===== src/rtl/fix_addsub_pipe_if.sv =====
// Handshake and data bundle for fix_addsub_pipe.
// Lanes are packed LSB-first: lane i occupies bits [i*WIDTH +: WIDTH].
// The master side feeds operands and consumes results.
// The slave side is the adder/subtractor pipeline.
interface fix_addsub_pipe_if #(
    parameter int WIDTH = 16,
    parameter int LANES = 2
);
    logic                     in_vld;
    logic                     in_rdy;
    logic [LANES-1:0]         sub;
    logic [LANES*WIDTH-1:0]   a;
    logic [LANES*WIDTH-1:0]   b;
    logic                     out_vld;
    logic                     out_rdy;
    logic [LANES*WIDTH-1:0]   r;
    logic [LANES-1:0]         ovf;

    modport master (
        output in_vld, sub, a, b, out_rdy,
        input  in_rdy, out_vld, r, ovf
    );

    modport slave (
        input  in_vld, sub, a, b, out_rdy,
        output in_rdy, out_vld, r, ovf
    );
endinterface


===== src/rtl/fix_addsub_pipe.sv =====
// Multi-lane pipelined two's-complement fixed-point adder/subtractor used for
// FFT butterfly sum/difference. The arithmetic happens in stage 0; later
// stages only delay the result. A valid/ready chain lets bubbles collapse and
// holds the output steady under backpressure.
// Optional build macro FIX_ADDSUB_SAT_EN: when defined, overflowing lanes clamp
// to the most positive/negative value instead of wrapping. ovf is raised in
// both builds.
module fix_addsub_pipe #(
    parameter int WIDTH  = 16,
    parameter int FRAC   = 7,
    parameter int LANES  = 2,
    parameter int STAGES = 2,
    parameter int CNT_W  = 16
) (
    input  logic                 clk,
    input  logic                 rstn,
    fix_addsub_pipe_if.slave     bus,
    input  logic                 clr_stat,
    output logic                 ovf_sticky,
    output logic [CNT_W-1:0]     ovf_cnt
);

    // FRAC only documents the Q format; the arithmetic is format-agnostic.
    if (STAGES < 1 || STAGES > 4 || WIDTH < 4 || WIDTH > 32 || FRAC >= WIDTH || FRAC < 0)
    begin : g_bad_param
        $error("fix_addsub_pipe: illegal parameter combination");
    end

    localparam logic signed [WIDTH:0] ONE = {{WIDTH{1'b0}}, 1'b1};

    // Sign-extended sum; subtraction uses a + ~b + 1 so the most negative b
    // still produces the mathematically correct WIDTH+1 bit result.
    function automatic logic signed [WIDTH:0] sum_ext(
        input logic signed [WIDTH-1:0] x,
        input logic signed [WIDTH-1:0] y,
        input logic                    neg
    );
        logic signed [WIDTH:0] xe;
        logic signed [WIDTH:0] ye;
        xe = {x[WIDTH-1], x};
        ye = {y[WIDTH-1], y};
        if (neg) begin
            return xe + (~ye) + ONE;
        end
        return xe + ye;
    endfunction

`ifdef FIX_ADDSUB_SAT_EN
    // Clamp an overflowing extended sum to the representable extreme whose
    // sign matches the true result (the extra top bit).
    function automatic logic [WIDTH-1:0] saturate(input logic signed [WIDTH:0] s);
        if (s[WIDTH] == s[WIDTH-1]) begin
            return s[WIDTH-1:0];
        end
        return s[WIDTH] ? {1'b1, {(WIDTH-1){1'b0}}} : {1'b0, {(WIDTH-1){1'b1}}};
    endfunction
`endif

    logic [LANES*WIDTH-1:0] res_in;
    logic [LANES-1:0]       ovf_in;

    // ---- stage 0 arithmetic (combinational, registered into stage 0) ----
    for (genvar i = 0; i < LANES; i++) begin : g_lane
        logic signed [WIDTH:0] s;
        assign s = sum_ext(bus.a[i*WIDTH +: WIDTH], bus.b[i*WIDTH +: WIDTH], bus.sub[i]);
        assign ovf_in[i] = s[WIDTH] ^ s[WIDTH-1];
`ifdef FIX_ADDSUB_SAT_EN
        assign res_in[i*WIDTH +: WIDTH] = saturate(s);
`else
        assign res_in[i*WIDTH +: WIDTH] = s[WIDTH-1:0];
`endif
    end

    logic [STAGES-1:0]      vld_p;
    logic [LANES*WIDTH-1:0] res_p [STAGES];
    logic [LANES-1:0]       ovf_p [STAGES];
    logic [STAGES-1:0]      load;

    // Ready chain: a stage may load if it, or any stage downstream of it, is
    // empty, or the consumer takes the last stage this cycle.
    always_comb begin
        logic free;
        free = bus.out_rdy;
        load = '0;
        for (int k = STAGES - 1; k >= 0; k--) begin
            free    = free || !vld_p[k];
            load[k] = free;
        end
    end

    assign bus.in_rdy  = load[0];
    assign bus.out_vld = vld_p[STAGES-1];
    assign bus.r       = res_p[STAGES-1];
    assign bus.ovf     = ovf_p[STAGES-1];

    // Pipeline registers: stage 0 captures the new beat, later stages shift.
    always_ff @(posedge clk or negedge rstn) begin
        if (!rstn) begin
            vld_p <= '0;
            for (int k = 0; k < STAGES; k++) begin
                res_p[k] <= '0;
                ovf_p[k] <= '0;
            end
        end else begin
            // ---- stage 0 ----
            if (load[0]) begin
                vld_p[0] <= bus.in_vld;
                res_p[0] <= res_in;
                ovf_p[0] <= ovf_in;
            end
            // ---- stages 1..STAGES-1: pure delay ----
            for (int k = 1; k < STAGES; k++) begin
                if (load[k]) begin
                    vld_p[k] <= vld_p[k-1];
                    res_p[k] <= res_p[k-1];
                    ovf_p[k] <= ovf_p[k-1];
                end
            end
        end
    end

    logic ovf_event;
    assign ovf_event = bus.out_vld && bus.out_rdy && (|bus.ovf);

    // Overflow statistics: clear wins over a same-cycle event; counter saturates.
    always_ff @(posedge clk or negedge rstn) begin
        if (!rstn) begin
            ovf_sticky <= 1'b0;
            ovf_cnt    <= '0;
        end else if (clr_stat) begin
            ovf_sticky <= 1'b0;
            ovf_cnt    <= '0;
        end else if (ovf_event) begin
            ovf_sticky <= 1'b1;
            if (ovf_cnt != {CNT_W{1'b1}}) begin
                ovf_cnt <= ovf_cnt + CNT_W'(1);
            end
        end
    end

endmodule


===== src/flat_wrapper.sv =====
// flat-port wrapper written by rule: the top's interface ports become plain ports
module fix_addsub_pipe_flat 
#(
    parameter int WIDTH  = 16,
    parameter int FRAC   = 7,
    parameter int LANES  = 2,
    parameter int STAGES = 2,
    parameter int CNT_W  = 16
)
  (clk, rstn, clr_stat, ovf_sticky, ovf_cnt, bus_in_vld, bus_sub, bus_a, bus_b, bus_out_rdy, bus_in_rdy, bus_out_vld, bus_r, bus_ovf);
  fix_addsub_pipe_if #(.WIDTH(WIDTH), .LANES(LANES)) bus_i ();
  input  logic clk;
  input  logic rstn;
  input  logic clr_stat;
  output logic ovf_sticky;
  output logic [CNT_W-1:0] ovf_cnt;
  input wire logic [$bits(bus_i.in_vld)-1:0] bus_in_vld;
  input wire logic [$bits(bus_i.sub)-1:0] bus_sub;
  input wire logic [$bits(bus_i.a)-1:0] bus_a;
  input wire logic [$bits(bus_i.b)-1:0] bus_b;
  input wire logic [$bits(bus_i.out_rdy)-1:0] bus_out_rdy;
  output wire logic [$bits(bus_i.in_rdy)-1:0] bus_in_rdy;
  output wire logic [$bits(bus_i.out_vld)-1:0] bus_out_vld;
  output wire logic [$bits(bus_i.r)-1:0] bus_r;
  output wire logic [$bits(bus_i.ovf)-1:0] bus_ovf;
  assign bus_i.in_vld = bus_in_vld;
  assign bus_i.sub = bus_sub;
  assign bus_i.a = bus_a;
  assign bus_i.b = bus_b;
  assign bus_i.out_rdy = bus_out_rdy;
  assign bus_in_rdy = bus_i.in_rdy;
  assign bus_out_vld = bus_i.out_vld;
  assign bus_r = bus_i.r;
  assign bus_ovf = bus_i.ovf;
  fix_addsub_pipe #(.WIDTH(WIDTH), .FRAC(FRAC), .LANES(LANES), .STAGES(STAGES), .CNT_W(CNT_W)) u_core (.clk(clk), .rstn(rstn), .bus(bus_i), .clr_stat(clr_stat), .ovf_sticky(ovf_sticky), .ovf_cnt(ovf_cnt));
endmodule

===== config.mk =====
export PLATFORM = asap7
export DESIGN_NAME = fix_addsub_pipe_flat
export DESIGN_NICKNAME = d
export VERILOG_FILES = /design/src/rtl/fix_addsub_pipe_if.sv /design/src/rtl/fix_addsub_pipe.sv /design/src/flat_wrapper.sv
export SDC_FILE = /design/constraint.sdc
export NUM_CORES = 1
export LEC_CHECK = 0
export BUFFER_PORTS_ARGS = -buffer_cell BUFx2_ASAP7_75t_R
export CAP_MARGIN = 20
export CORE_ASPECT_RATIO = 2
export CORE_MARGIN = 3
export CORE_UTILIZATION = 59
export CORNER = TC
export DETAILED_ROUTE_END_ITERATION = 7
export PLACE_DENSITY = 0.83
export SKIP_CTS_REPAIR_TIMING = 1
export SYNTH_ARGS = -nofsm -noshare
export SYNTH_HDL_FRONTEND = slang
export SYNTH_SLANG_ARGS = --single-unit

===== constraint.sdc =====
# times in ps, capacitances in fF
create_clock -name clk -period 555 [get_ports clk]
set_input_delay 55.5 -clock clk [delete_from_list [all_inputs] [get_ports clk]]
set_output_delay 55.5 -clock clk [all_outputs]
set_load 1 [all_outputs]

===== asap7_excerpts/config.mk =====
# From asap7/config.mk (excerpt)
# A value set with ?= is a default, which the design's own settings replace.
export DONT_USE_CELLS          = *x1p*_ASAP7* *xp*_ASAP7*
export DONT_USE_CELLS          += SDF* ICG*
export MIN_ROUTING_LAYER       ?= M2
export MIN_CLK_ROUTING_LAYER   ?= M4
export MAX_ROUTING_LAYER       ?= M7

===== asap7_excerpts/tech.lef =====
# From asap7/lef/asap7_tech_1x_201209.lef (excerpt)
LAYER M1
  TYPE ROUTING ;
  DIRECTION VERTICAL ;
  PITCH 0.036 ;
  WIDTH 0.018 ;
END M1
LAYER M2
  TYPE ROUTING ;
  DIRECTION HORIZONTAL ;
  WIDTH 0.018 ;
  PITCH 0.045 0.036 ;
END M2
LAYER M3
  TYPE ROUTING ;
  DIRECTION VERTICAL ;
  PITCH 0.036 ;
  WIDTH 0.018 ;
END M3
LAYER M4
  TYPE ROUTING ;
  DIRECTION HORIZONTAL ;
  PITCH 0.048 ;
  WIDTH 0.024 ;
END M4
LAYER M5
  TYPE ROUTING ;
  DIRECTION VERTICAL ;
  PITCH 0.048 ;
  WIDTH 0.024 ;
END M5
LAYER M6
  TYPE ROUTING ;
  DIRECTION HORIZONTAL ;
  PITCH 0.064 ;
  WIDTH 0.032 ;
END M6
LAYER M7
  TYPE ROUTING ;
  DIRECTION VERTICAL ;
  PITCH 0.064 ;
  WIDTH 0.032 ;
  TYPE ROUTING ;
  DIRECTION VERTICAL ;
END M7
# From asap7/lef/asap7sc7p5t_28_R_1x_220121a.lef (excerpt)
SITE asap7sc7p5t
  CLASS CORE ;
  SIZE 0.054 BY 0.270 ;
END asap7sc7p5t

===== asap7_excerpts/setRC.tcl =====
# From asap7/setRC.tcl (excerpt)
# Resistance in kohm and capacitance in fF, per um of wire. Final timing uses extracted values instead.
set_layer_rc -layer M2 -resistance 4.62311E-02 -capacitance 1.84542E-01
set_layer_rc -layer M3 -resistance 3.63251E-02 -capacitance 1.53955E-01
set_layer_rc -layer M4 -resistance 2.03083E-02 -capacitance 1.89434E-01
set_layer_rc -layer M5 -resistance 1.93005E-02 -capacitance 1.71593E-01
set_layer_rc -layer M6 -resistance 1.18619E-02 -capacitance 1.76146E-01
set_layer_rc -layer M7 -resistance 1.25311E-02 -capacitance 1.47030E-01
set_wire_rc -signal -resistance 3.23151E-02 -capacitance 1.73323E-01
set_wire_rc -clock -resistance 5.13971E-02 -capacitance 1.44549E-01

===== asap7_excerpts/cells.lib =====
/* Parts of the Liberty data used for synthesis and timing (excerpt, values as in the source).
   Cells: for some kinds of gate, the type with the most total area after synthesis (run 1). It also
   covers part of the worst setup path after layout (run 1). Some of that path's arcs have their
   delay table, in full. Of an arc's conditions, only those that set its delay on the path are kept.
   All files have the units and conditions of the first. Other cells, attributes and tables are
   omitted. */
/* asap7/lib/NLDM/asap7sc7p5t_AO_RVT_TT_nldm_211120.lib.gz */
library (asap7sc7p5t_AO_RVT_TT_nldm_211120) {
  delay_model : table_lookup;
  capacitive_load_unit (1,ff);
  leakage_power_unit : "1pW";
  time_unit : "1ps";
  voltage_unit : "1V";
  input_threshold_pct_fall : 50;
  input_threshold_pct_rise : 50;
  nom_temperature : 25;
  nom_voltage : 0.7;
  output_threshold_pct_fall : 50;
  output_threshold_pct_rise : 50;
  slew_lower_threshold_pct_fall : 10;
  slew_lower_threshold_pct_rise : 10;
  slew_upper_threshold_pct_fall : 90;
  slew_upper_threshold_pct_rise : 90;
  operating_conditions (PVT_0P7V_25C) {
    process : 1;
    temperature : 25;
    voltage : 0.7;
  }
  lu_table_template (delay_template_7x7_x1) {
    variable_1 : input_net_transition;
    variable_2 : total_output_net_capacitance;
  }
  cell (AO21x1_ASAP7_75t_R) {
    area : 0.08748;
    leakage_power () {
      value : 121.333;
    }
    pin (Y) {
      direction : output;
      function : "(A1 * A2) + (B)";
    }
    pin (A1) {
      direction : input;
      capacitance : 0.556025;
    }
    pin (A2) {
      direction : input;
      capacitance : 0.57002;
    }
    pin (B) {
      direction : input;
      capacitance : 0.570737;
    }
  }
  cell (AO32x1_ASAP7_75t_R) {
    area : 0.11664;
    pin (Y) {
      direction : output;
      function : "(A1 * A2 * A3) + (B1 * B2)";
      timing () {
        related_pin : "A2";
        timing_sense : positive_unate;
        timing_type : combinational;
        when : "(A1 * A3 * B1 * !B2)";
        cell_fall (delay_template_7x7_x1) {
          index_1 ("5, 10, 20, 40, 80, 160, 320");
          index_2 ("0.72, 1.44, 2.88, 5.76, 11.52, 23.04, 46.08");
          values ( \
            "27.9101, 31.3193, 37.0162, 47.084, 66.0722, 103.543, 178.255", \
            "29.265, 32.6726, 38.382, 48.4406, 67.4479, 104.912, 179.625", \
            "31.847, 35.2684, 40.9667, 51.0312, 70.0348, 107.504, 182.214", \
            "36.9044, 40.3343, 46.0531, 56.0601, 75.1261, 112.592, 187.307", \
            "44.726, 48.3124, 54.225, 64.4389, 83.5407, 121.023, 195.726", \
            "56.2879, 60.1572, 66.3762, 76.8244, 96.0623, 133.644, 208.389", \
            "73.5703, 77.9102, 84.6239, 95.5315, 115.037, 152.609, 227.491" \
          );
        }
      }
    }
    pin (A1) {
      direction : input;
      capacitance : 0.502399;
    }
    pin (A2) {
      direction : input;
      capacitance : 0.416872;
    }
    pin (A3) {
      direction : input;
      capacitance : 0.465327;
    }
    pin (B1) {
      direction : input;
      capacitance : 0.443051;
    }
    pin (B2) {
      direction : input;
      capacitance : 0.401133;
    }
  }
}
/* asap7/lib/NLDM/asap7sc7p5t_OA_RVT_TT_nldm_211120.lib.gz */
library (asap7sc7p5t_OA_RVT_TT_nldm_211120) {
  lu_table_template (delay_template_7x7_x1) {
    variable_1 : input_net_transition;
    variable_2 : total_output_net_capacitance;
  }
  cell (OA211x2_ASAP7_75t_R) {
    area : 0.11664;
    pin (Y) {
      direction : output;
      function : "(A1 * B * C) + (A2 * B * C)";
      timing () {
        related_pin : "B";
        timing_sense : positive_unate;
        timing_type : combinational;
        when : "(A1 * A2 * C)";
        cell_fall (delay_template_7x7_x1) {
          index_1 ("5, 10, 20, 40, 80, 160, 320");
          index_2 ("1.44, 2.88, 5.76, 11.52, 23.04, 46.08, 92.16");
          values ( \
            "35.09, 39.0991, 45.5272, 56.2338, 75.6081, 113.393, 188.486", \
            "36.8354, 40.8781, 47.2683, 57.9714, 77.4708, 115.231, 190.341", \
            "40.1358, 44.159, 50.5925, 61.3056, 80.8182, 118.601, 193.693", \
            "47.7278, 51.6978, 58.1822, 68.9126, 88.4301, 126.244, 201.343", \
            "61.6576, 65.7377, 72.195, 82.9658, 102.491, 140.269, 215.308", \
            "82.877, 87.5061, 94.5731, 105.796, 125.486, 163.275, 238.28", \
            "113.474, 118.779, 126.622, 138.773, 158.961, 196.839, 271.905" \
          );
        }
      }
    }
    pin (A1) {
      direction : input;
      capacitance : 0.488092;
    }
    pin (A2) {
      direction : input;
      capacitance : 0.516908;
    }
    pin (B) {
      direction : input;
      capacitance : 0.393812;
    }
    pin (C) {
      direction : input;
      capacitance : 0.404454;
    }
  }
}
/* asap7/lib/NLDM/asap7sc7p5t_SEQ_RVT_TT_nldm_220123.lib */
library (asap7sc7p5t_SEQ_RVT_TT_nldm_220123) {
  cell (DFFASRHQNx1_ASAP7_75t_R) {
    area : 0.37908;
    leakage_power () {
      value : 288.555;
    }
    pin (QN) {
      direction : output;
      function : "IQN";
    }
    pin (CLK) {
      direction : input;
      capacitance : 0.462899;
    }
    pin (D) {
      direction : input;
      capacitance : 0.561679;
    }
    pin (RESETN) {
      direction : input;
      capacitance : 0.73979;
    }
    pin (SETN) {
      direction : input;
      capacitance : 1.07945;
    }
    ff (IQN,IQNN) {
      clear : "!SETN";
      clocked_on : "CLK";
      next_state : "!D";
      preset : "!RESETN";
    }
  }
}
/* asap7/lib/NLDM/asap7sc7p5t_SIMPLE_RVT_TT_nldm_211120.lib.gz */
library (asap7sc7p5t_SIMPLE_RVT_TT_nldm_211120) {
  cell (XNOR2x2_ASAP7_75t_R) {
    area : 0.16038;
    leakage_power () {
      value : 236.537;
    }
    pin (Y) {
      direction : output;
      function : "(A * B) + (!A * !B)";
    }
    pin (A) {
      direction : input;
      capacitance : 0.972655;
    }
    pin (B) {
      direction : input;
      capacitance : 0.940348;
    }
  }
}

### Use of the excerpt's cells after synthesis (run 1)

Instances and area
* DFFASRHQNx1: number 87, total area 32.980 um^2
* AO21x1: number 73, total area 6.386 um^2
* XNOR2x2: number 39, total area 6.255 um^2
* OA211x2: number 20, total area 2.333 um^2
* AO32x1: number 6, total area 0.700 um^2
* types not in the excerpt (38): number 615, total area 60.099 um^2
* total: number 840, total area 108.752 um^2

### Worst setup path after layout (run 1), arc by arc

Loads are pin plus wire capacitance. Wire resistance can move a delay away from a plain table lookup.

* kind: in2reg
* arrival at the input port: 55.5 ps

Arcs
* BUFx2: pins A->Y, edges fall->fall, input wire delay 0.1 ps, slew at the input 0.2 ps, load 7.25 fF, arc delay 27.2 ps
* XOR2x2: pins B->Y, edges fall->rise, input wire delay 1.0 ps, slew at the input 30.5 ps, load 5.96 fF, arc delay 51.4 ps
* NOR2x1: pins A->Y, edges rise->fall, input wire delay 0.6 ps, slew at the input 32.7 ps, load 0.63 fF, arc delay 16.1 ps
* OA31x2: pins B1->Y, edges fall->fall, input wire delay 0.1 ps, slew at the input 15.1 ps, load 1.59 fF, arc delay 30.5 ps
* AO21x1: pins A2->Y, edges fall->fall, input wire delay 0.2 ps, slew at the input 13.9 ps, load 1.79 fF, arc delay 25.7 ps
* AO32x1: pins A2->Y, edges fall->fall, input wire delay 0.1 ps, slew at the input 17.2 ps, load 1.43 fF, arc delay 34.4 ps
* AO21x1: pins A2->Y, edges fall->fall, input wire delay 0.2 ps, slew at the input 16.7 ps, load 2.59 fF, arc delay 29.4 ps
* MAJx2: pins C->Y, edges fall->fall, input wire delay 0.1 ps, slew at the input 22.6 ps, load 1.04 fF, arc delay 31.3 ps
* MAJx2: pins C->Y, edges fall->fall, input wire delay 0.1 ps, slew at the input 10.8 ps, load 1.56 fF, arc delay 29.2 ps
* FAx1: pins CI->SN, edges fall->fall, input wire delay 0.1 ps, slew at the input 12.7 ps, load 1.94 fF, arc delay 61.9 ps
* XNOR2x2: pins B->Y, edges fall->rise, input wire delay 0.1 ps, slew at the input 61.5 ps, load 1.04 fF, arc delay 40.4 ps
* NAND2x1: pins B->Y, edges rise->fall, input wire delay 0.1 ps, slew at the input 12.2 ps, load 0.53 fF, arc delay 8.0 ps
* OA211x2: pins B->Y, edges fall->fall, input wire delay 0.0 ps, slew at the input 18.2 ps, load 1.25 fF, arc delay 39.0 ps
* AOI21x1: pins B->Y, edges fall->rise, input wire delay 0.1 ps, slew at the input 19.2 ps, load 0.66 fF, arc delay 14.3 ps

* arrival time: 497.2 ps
* required time: 596.3 ps
* slack: 99.1 ps

==> results.yml, run 1 <==
critical_path:
  end_kind: "flop"
  cpPeakStageDelay_ps: 62
  critPathMaxFanout: 8
  critical_path.cell_chain: "BUFx2 > XOR2x2 > NOR2x1 > OA31x2 > AO21x1 > AO32x1 > AO21x1 > MAJx2 > MAJx2 > FAx1 > XNOR2x2 > NAND2x1 > OA211x2 > AOI21x1"
  worstSetupPathType: "input port to flop"
  critPathArrivalTime_ps: 497
  worst_path_max_delay_cell: "FAx1"
  cp_top_family: "compound AO/OA/AOI/OAI gates"
  path_buf_inv: 1
  worstPathRequired_ps: 596
  critPathLaunchType: "input port"
routing:
  drc_errors: 0
  antenna_left: 0
  drt-initial-drc-count: 127
  top_layer_used: "M5"
  wl_per_cell_um: 1.90
  route.m3.wl_um: 1090
  vias_per_cell: 6.48
  m2_length_um: 730
  first_pass_iters: 6
  vias: 7344
  wl_m4_um: 234
  wl_um: 2150
clock_tree:
  clock_path_buffers: 2
  htreeDepth: 3
  numCtsBuffers: 9
  ctsRootBufferMaster: "BUFx4"
  cts.clk_slew.worst_paths_ps: 16
  clock-sinks: 87
  cts_tree: "built"
  clk_latency_ps: 66
yosys:
  syn_area_um2: 109
  yosys-top-cells-count: "INVx1, DFFASRHQNx1, AO21x1"
  synth.most_common_cell: "INVx1"
  ys_ff_latch: 87
  synth_area_leaders: "DFFASRHQNx1, AO21x1, XNOR2x2"
  synth_warnings: 1
  netlist.area_leader.share_pct: 30.3
  ys_seq_area_share_pct: 30.3
  syn_inst: 840
  synth_cell_types: 43
  async_reset_ff_share_pct: 100
  avgSynthCellArea_um2: 0.129
  synth_top_area_cell: "DFFASRHQNx1"
  synth_ff_type: "DFFASRHQNx1"
final_layout:
  insertedDiodeCount: 0
  fin_nets: 1067
  layout-drive-gt1-share_pct: 41.8
  areaGrowthSynthToFinish_pct: 12.6
die:
  placement_rows: 70
  initial_core_util_pct: 60.2
  pin_count: 124
  die_h_um: 25.2
  core_area_um2: 181
  dieArea_um2: 393
  die_w_um: 15.6
grt:
  grtUsageTotal_pct: 6.49
  grt_pass1_wl_um: 3380
  grt.overflow.total: 0
  grt_max_degree: 64
  grt_pass1_vias: 6977
timing:
  finClkSkew_ps: 4.56
  slew_violations: 0
  min_period_ps: 456
  slew_headroom_pct: 38.8
  worst_pin_slew_ps: 196
  fin_setup_tns_ps: 0
  fin_crit_sh_pct: 82.1
  hold_ws_ps: 4.93
  fmax_mhz: 2190
  rsz0062_at_grt: "false"
  hold_viol: 0
  setup-violations-final: 0
placed_design:
  place_congestion: 0.557
  io_buffers: 123
  dpl.hpwl_um: 1830
job:
  cap_violations: 0
hold_path:
  min_path_type: "input port to asynchronous set/reset pin"
power:
  power_leakage_uw: 0.0811
  irDropWorstVdd_uv: 2020
  powerDensity_nw_per_um2: 5120
run_status:
  status: "completed"
[metrics by stage]
| step | instances | total power, uW | instance area (um^2) | setup slack [ps] | utilization, % |
|---|---|---|---|---|---|
| after CTS | 1133 | 632 | 123 | 103 | 67.8 |
| after floorplan | 926 | 445 | 113 | 66.9 | - |
| after detailed placement | 1117 | 485 | 120 | 32.6 | 66.4 |
| after global placement | 1117 | 482 | 120 | 37.4 | 66.4 |
| after global routing | 1133 | 651 | 123 | 89.3 | 67.8 |
| final | 1133 | 628 | 123 | 99.1 | 67.8 |
[area by class of cell]
class | instances | area [um^2]
sequential | 87 | 33.0
tie | 87 | 3.81
timing repair buffer | 126 | 9.24
inverter | 108 | 4.74
clock buffer | 12 | 2.16
fill | 985 | 58.1
clock inverter | 4 | 0.350
multi-input combinational | 569 | 65.1
tap | 140 | 4.08
[power by group]
part           leakage (uW)  total (uW)  internal, uW  switching (uW)
clock               0.00353         148          81.6            66.5
sequential           0.0152         225           203            21.5
combinational        0.0624         255           133             122
total                0.0811         628           418             210
[sequential cells by signal, summed over array words and instances (netlist names)]
register,flops
u_core.bus.ovf,2
u_core.ovf_p,2
u_core.bus.r,32
u_core.vld_p,2
u_core.res_p,32
u_core.ovf_cnt,16
u_core.ovf_sticky,1
[kinds of logic after synthesis]
| logic type | after synthesis | share of synthesized area [%] |
|---|---|---|
| AO/OA/AOI/OAI | 230 | 25.2 |
| other | 1 | 0.0402 |
| adder cells (fa/ha/maj) | 34 | 4.64 |
| AND/OR/NAND/NOR | 233 | 19.4 |
| buffers and inverters | 183 | 9.73 |
| flip-flops | 87 | 30.3 |
| XOR/XNOR | 72 | 10.6 |
[worst paths after layout]
| path | slack [ps] | cells past startpoint | end | startpoint |
|---|---|---|---|---|
| worst max-delay path | 99 | 14 | u_core.ovf_p[2] | bus_a[4] |
| worst min-delay path | 5 | 1 | u_core.ovf_cnt[9] | rstn |
| worst max register to register | 163 | 7 | u_core.ovf_cnt[9] | u_core.ovf_cnt[0] |
| worst min register to register | 55 | 1 | u_core.vld_p[1] | u_core.vld_p[0] |
| max in group asynchronous | 415 | 2 | u_core.ovf_p[3] | rstn |
| min in group clk | 10 | 2 | u_core.ovf_cnt[11] | clr_stat |
[layout by cell type, fill, tap and decap left out, drive strengths merged]
cell type,n
INV,112
AO221,9
NOR2,45
OR3,14
OA22,4
DFFASRHQN,87
NOR3,4
AND2,48
AO32,6
AO22,7
XOR2,32
AO211,6
OR2,27
AO31,7
AOI211,5
AO222,2
OAI21,14
AND5,2
XNOR2,40
OA31,5
TIEHI,87
FA,8
OR4,5
AOI21,13
AND3,16
AND4,6
NAND2,61
OA222,2
OA221,2
AOI221,2
AO21,74
BUF,138
OR5,3
MAJ,26
NAND3,2
OA211,20
OA21,51
AOI22,1
[routing by layer]
metal	up-vias	GRT usage, %
M3	307	13.7
M2	4027	12.4
M4	43	3.04
M1	2967	-
M7	-	0
M5	0	2.38
M6	0	0
(Power assumes the default switching activity.)
==> inputs of run 2 (changes only) <==
CORE_UTILIZATION = 53   (was 59)
PLACE_DENSITY = 0.79   (was 0.83)
clock period = 385 ps   (was 555 ps; I/O delays follow)
==> results.yml, run 2 (same netlist as run 1, synthesis figures left out) <==
clock_tree:
  clk_latency_ps: 65
  clock_path_buffers: 2
  cts.clk_slew.worst_paths_ps: 25
  cts_tree: "built"
  ctsRootBufferMaster: "BUFx4"
  htreeDepth: 3
  clock-sinks: 87
  numCtsBuffers: 9
final_layout:
  fin_nets: 1182
  register_area_um2: 33.0
  insertedDiodeCount: 0
  fillCellCount: 1124
  multi_input_area_um2: 65.3
  most-common-layout-cells: "BUFx2, BUFx3, INVx1"
  layout-drive-gt1-share_pct: 48.6
  areaGrowthSynthToFinish_pct: 22.7
routing:
  antenna_left: 0
  route.m3.wl_um: 1120
  wl_m4_um: 232
  wl_um: 2250
  vias: 7856
  drt-initial-drc-count: 133
  wl_per_cell_um: 1.79
  first_pass_iters: 4
  m2_length_um: 790
  drc_errors: 0
  vias_per_cell: 6.26
job:
  cap_violations: 0
critical_path:
  worstSetupPathType: "input port to flop"
  cpPeakStageDelay_ps: 58
  critPathArrivalTime_ps: 436
  critical_path.cell_chain: "BUFx2 > INVx2 > OA211x2 > OA31x2 > AO21x1 > AO32x1 > AO21x1 > MAJx2 > MAJx2 > FAx1 > XNOR2x2 > NAND2x1 > OA211x2 > AOI21x1"
  worstPathRequired_ps: 430
  critPathMaxFanout: 3
  worst_path_max_delay_cell: "FAx1"
  end_kind: "flop"
  critPathLaunchType: "input port"
run_status:
  violations: "negative setup slack"
  status: "complete, but fails checks"
timing:
  hold_viol: 0
  slew_violations: 0
  fin_ws_ps: -5.95
  fin_crit_sh_pct: 102
  finClkSkew_ps: 4.01
  min_period_ps: 391
  slew_headroom_pct: 40.3
  setup-violations-final: 1
  rsz0062_at_grt: "true"
  fmax_mhz: 2560
  worst_pin_slew_ps: 191
die:
  die_w_um: 16.1
  placement_rows: 74
  die_h_um: 26.3
  core_area_um2: 202
  pin_count: 124
  dieArea_um2: 423
  initial_core_util_pct: 53.9
grt:
  grt.overflow.total: 0
  grtUsageTotal_pct: 6.28
  grt_max_degree: 64
  grt_pass1_wl_um: 3560
  grt_pass1_vias: 7390
placed_design:
  dpl.hpwl_um: 1940
  io_buffers: 123
  place_congestion: 0.550
  post-place-ws_ps: -85.5
power:
  power_frac_seq_pct: 36.1
  irDropWorstVdd_uv: 2810
  powerDensity_nw_per_um2: 6660
  power_leakage_uw: 0.0944
  switching_share_pct: 33.7
  p_comb_share_pct: 45.8
  power_uw: 889
  p_switching_uw: 300
  p_clk_share_pct: 18.1
  p_int_uw: 589
hold_path:
  min_path_type: "input port to flop"
## run 2: area by class of cell
class                   instances  area share (%)
inverters                     108            3.65
well taps                     148            3.23
clock buffers                  13            1.16
clock inverters                 2           0.120
repair buffers                241            15.3
tie cells                      87            2.85
flip-flops and latches         87            24.7
multi-input cells             569            49.0
## run 2: final timing paths
| path | from | endpoint | slack (ps) | depth (start not counted) |
|---|---|---|---|---|
| hold reg to reg | u_core.vld_p[0] | u_core.vld_p[1] | 53 | 1 |
| hold / removal | clr_stat | u_core.ovf_cnt[10] | 6 | 3 |
| max in group asynchronous | rstn | u_core.res_p[61] | 263 | 3 |
| setup reg to reg | u_core.ovf_cnt[0] | u_core.ovf_cnt[9] | 28 | 8 |
| min in group asynchronous | rstn | u_core.bus.r[8] | 8 | 2 |
| setup / recovery | bus_b[1] | u_core.ovf_p[2] | -6 | 14 |
## run 2: routing by layer
| metal | up-vias | GRT usage, % |
|---|---|---|
| M1 | 3194 | - |
| M2 | 4316 | 12.2 |
| M3 | 278 | 12.9 |
| M4 | 64 | 3.03 |
| M5 | 4 | 2.53 |
| M6 | 0 | 0 |
| M7 | - | 0 |
## run 2: critical path: cells and delay by family
family / cells / cell delay, ps
and+or+nand+nor: 1 / 8
xor gates and xnor gates: 1 / 39
AOI/OAI and AO/OA: 7 / 207
adders and majority gates: 3 / 117
buffers and inverters: 2 / 24
## run 2: stage by stage
step                      area, um^2  setup TNS (ps)  hold slack, ps  util [%]  cells
after floorplan                  113            -168            17.3         -    926
after detailed placement         130            -275            57.5      64.6   1233
after global routing             133           -13.9            2.21      66.1   1255
after global placement           130            -260            56.5      64.6   1233
final                            133           -5.95            5.56      66.1   1255
after CTS                        132           -9.18           -13.3      65.4   1248
## run 2: power by group through the flow
stage | combinational [uW] | sequential (uW) | clock [uW]
finish | 407 | 321 | 161
global route | 430 | 325 | 172
CTS | 406 | 322 | 164
detailed placement | 405 | 328 | 0
global placement | 401 | 328 | 0
floorplan | 319 | 325 | 0
==> inputs of run 3 (changes only) <==
CORE_UTILIZATION = 60   (was 53)
PLACE_DENSITY = 0.84   (was 0.79)
clock period = 475 ps   (was 385 ps; I/O delays follow)
==> results.yml, run 3 (same netlist as run 1, synthesis figures left out) <==
run_status:
  status: "completed"
grt:
  use_m4_pct: 2.76
  grt_pass1_wl_um: 3410
  grt_busiest_layer: "M3"
  grt.overflow.total: 0
  grt_pass1_vias: 7168
  grt_max_degree: 70
  m2_usage_pct: 12.6
  grtUsageTotal_pct: 6.56
  grtUsagem3_pct: 13.8
critical_path:
  critical_path.cell_chain: "BUFx2 > XOR2x2 > NOR2x1 > AO32x1 > AO21x1 > AO32x1 > AO21x1 > MAJx2 > MAJx2 > FAx1 > XNOR2x2 > NAND2x1 > OA211x2 > AOI21x1"
  critPathArrivalTime_ps: 460
  worstSetupPathType: "input port to flop"
  cpPeakStageDelay_ps: 59
  timing.rr.start: "u_core.ovf_cnt[0]"
  end_kind: "flop"
  path_depth: 14
  worst_path_max_delay_cell: "FAx1"
  startpoint: "bus_a[6]"
  path_buf_inv: 1
  critPathLaunchType: "input port"
  worstPathRequired_ps: 516
  reg2reg_to: "u_core.ovf_cnt[9]"
  cp-endpoint: "u_core.ovf_p[2]"
  reg2reg_setup_slack_ps: 81
  critPathMaxFanout: 6
  worstRegToRegCells: 7
  cp_top_family: "compound AO/OA/AOI/OAI gates"
clock_tree:
  cts_tree: "built"
  clock-sinks: 87
  numCtsBuffers: 9
  cts.clk_slew.worst_paths_ps: 17
  clk_latency_ps: 65
  ctsRootBufferMaster: "BUFx4"
  htreeDepth: 3
  clock_path_buffers: 2
die:
  die_h_um: 25.0
  placement_rows: 69
  pin_count: 124
  dieArea_um2: 389
  core_area_um2: 176
  die_w_um: 15.5
  initial_core_util_pct: 61.8
final_layout:
  fillCellCount: 950
  multi_input_area_um2: 65.1
  areaGrowthSynthToFinish_pct: 15.6
  layout_commonest_cell: "BUFx2"
  fin_nets: 1107
  postLayoutCoreUtil_pct: 71.4
  insertedDiodeCount: 0
  most-common-layout-cells: "BUFx2, INVx1, DFFASRHQNx1, TIEHIx1, AO21x1"
  layout-drive-gt1-share_pct: 44.1
  register_area_um2: 33.0
timing:
  fmax_mhz: 2390
  rsz0062_at_grt: "false"
  hold_ws_ps: 0.747
  worst_pin_slew_ps: 233
  hold_viol: 0
  fin_setup_tns_ps: 0
  finClkSkew_ps: 4.46
  min_period_ps: 419
  setup-violations-final: 0
  slew_headroom_pct: 27.1
  slew_violations: 0
  fin_crit_sh_pct: 88.2
power:
  power_leakage_uw: 0.0850
  p_clk_share_pct: 21.9
  switching_share_pct: 33.7
  power_uw: 730
  powerDensity_nw_per_um2: 5810
  power_frac_seq_pct: 35.9
  irDropWorstVdd_uv: 2210
  p_switching_uw: 246
  p_comb_share_pct: 42.2
  p_int_uw: 484
placed_design:
  dpl.hpwl_um: 1850
  place_congestion: 0.538
  io_buffers: 123
routing:
  vias: 7510
  drc_errors: 0
  antenna_left: 0
  drt-initial-drc-count: 140
  wl_per_cell_um: 1.81
  wl_um: 2110
  first_pass_iters: 4
  vias_per_cell: 6.42
hold_path:
  min_path_type: "input port to asynchronous set/reset pin"
job:
  cap_violations: 0
run 3: final cells by class:
class,instances,area share (%)
tie cells,87,3.03
clock inverters,5,0.336
clock buffers,10,1.44
well taps,138,3.20
multi-input cells,569,51.8
flip-flops and latches,87,26.2
repair buffers,166,10.2
inverters,108,3.78
run 3: layer usage:
layer | vias to the layer above | routed length (um)
M1 | 3045 | -
M2 | 4065 | 720
M4 | 61 | 226
M6 | 0 | 0
M7 | - | 0
M5 | 2 | 117
M3 | 337 | 1050
run 3: power by group through the flow:
stage / registers [uW] / clock network [uW] / logic, uW
after floorplan: 263 / 0 / 257
after global placement: 266 / 0 / 307
after detailed placement: 267 / 0 / 311
after CTS: 263 / 161 / 311
after global routing: 265 / 168 / 326
final: 262 / 160 / 308
run 3: worst reg2reg max path, delay by kind of cell, from the launching register on:
family	cells	stage delay [ps]
xor gates and xnor gates	1	24
and+or+nand+nor	6	288
DFF	1	64
run 3: worst min-delay path by stage:
stage | endpoint | slack, ps | startpoint
after global routing | u_core.ovf_cnt[11] | 0.2 | clr_stat
after CTS | u_core.ovf_cnt[10] | 1 | clr_stat
after floorplan | u_core.bus.ovf[0] | 26 | rstn
after global placement | u_core.ovf_sticky | 58 | u_core.ovf_sticky
final | u_core.bus.r[12] | 0.7 | rstn
after detailed placement | u_core.ovf_sticky | 60 | u_core.ovf_sticky
run 3: through the flow:
step	area (um^2)	setup WS, ps	std cells
6_report	126	55.8	1170
3_5_place_dp	124	-10.5	1155
2_1_floorplan	113	0.197	926
3_3_place_gp	124	-5.84	1155
5_1_grt	126	45.7	1170
4_1_cts	126	60.0	1170
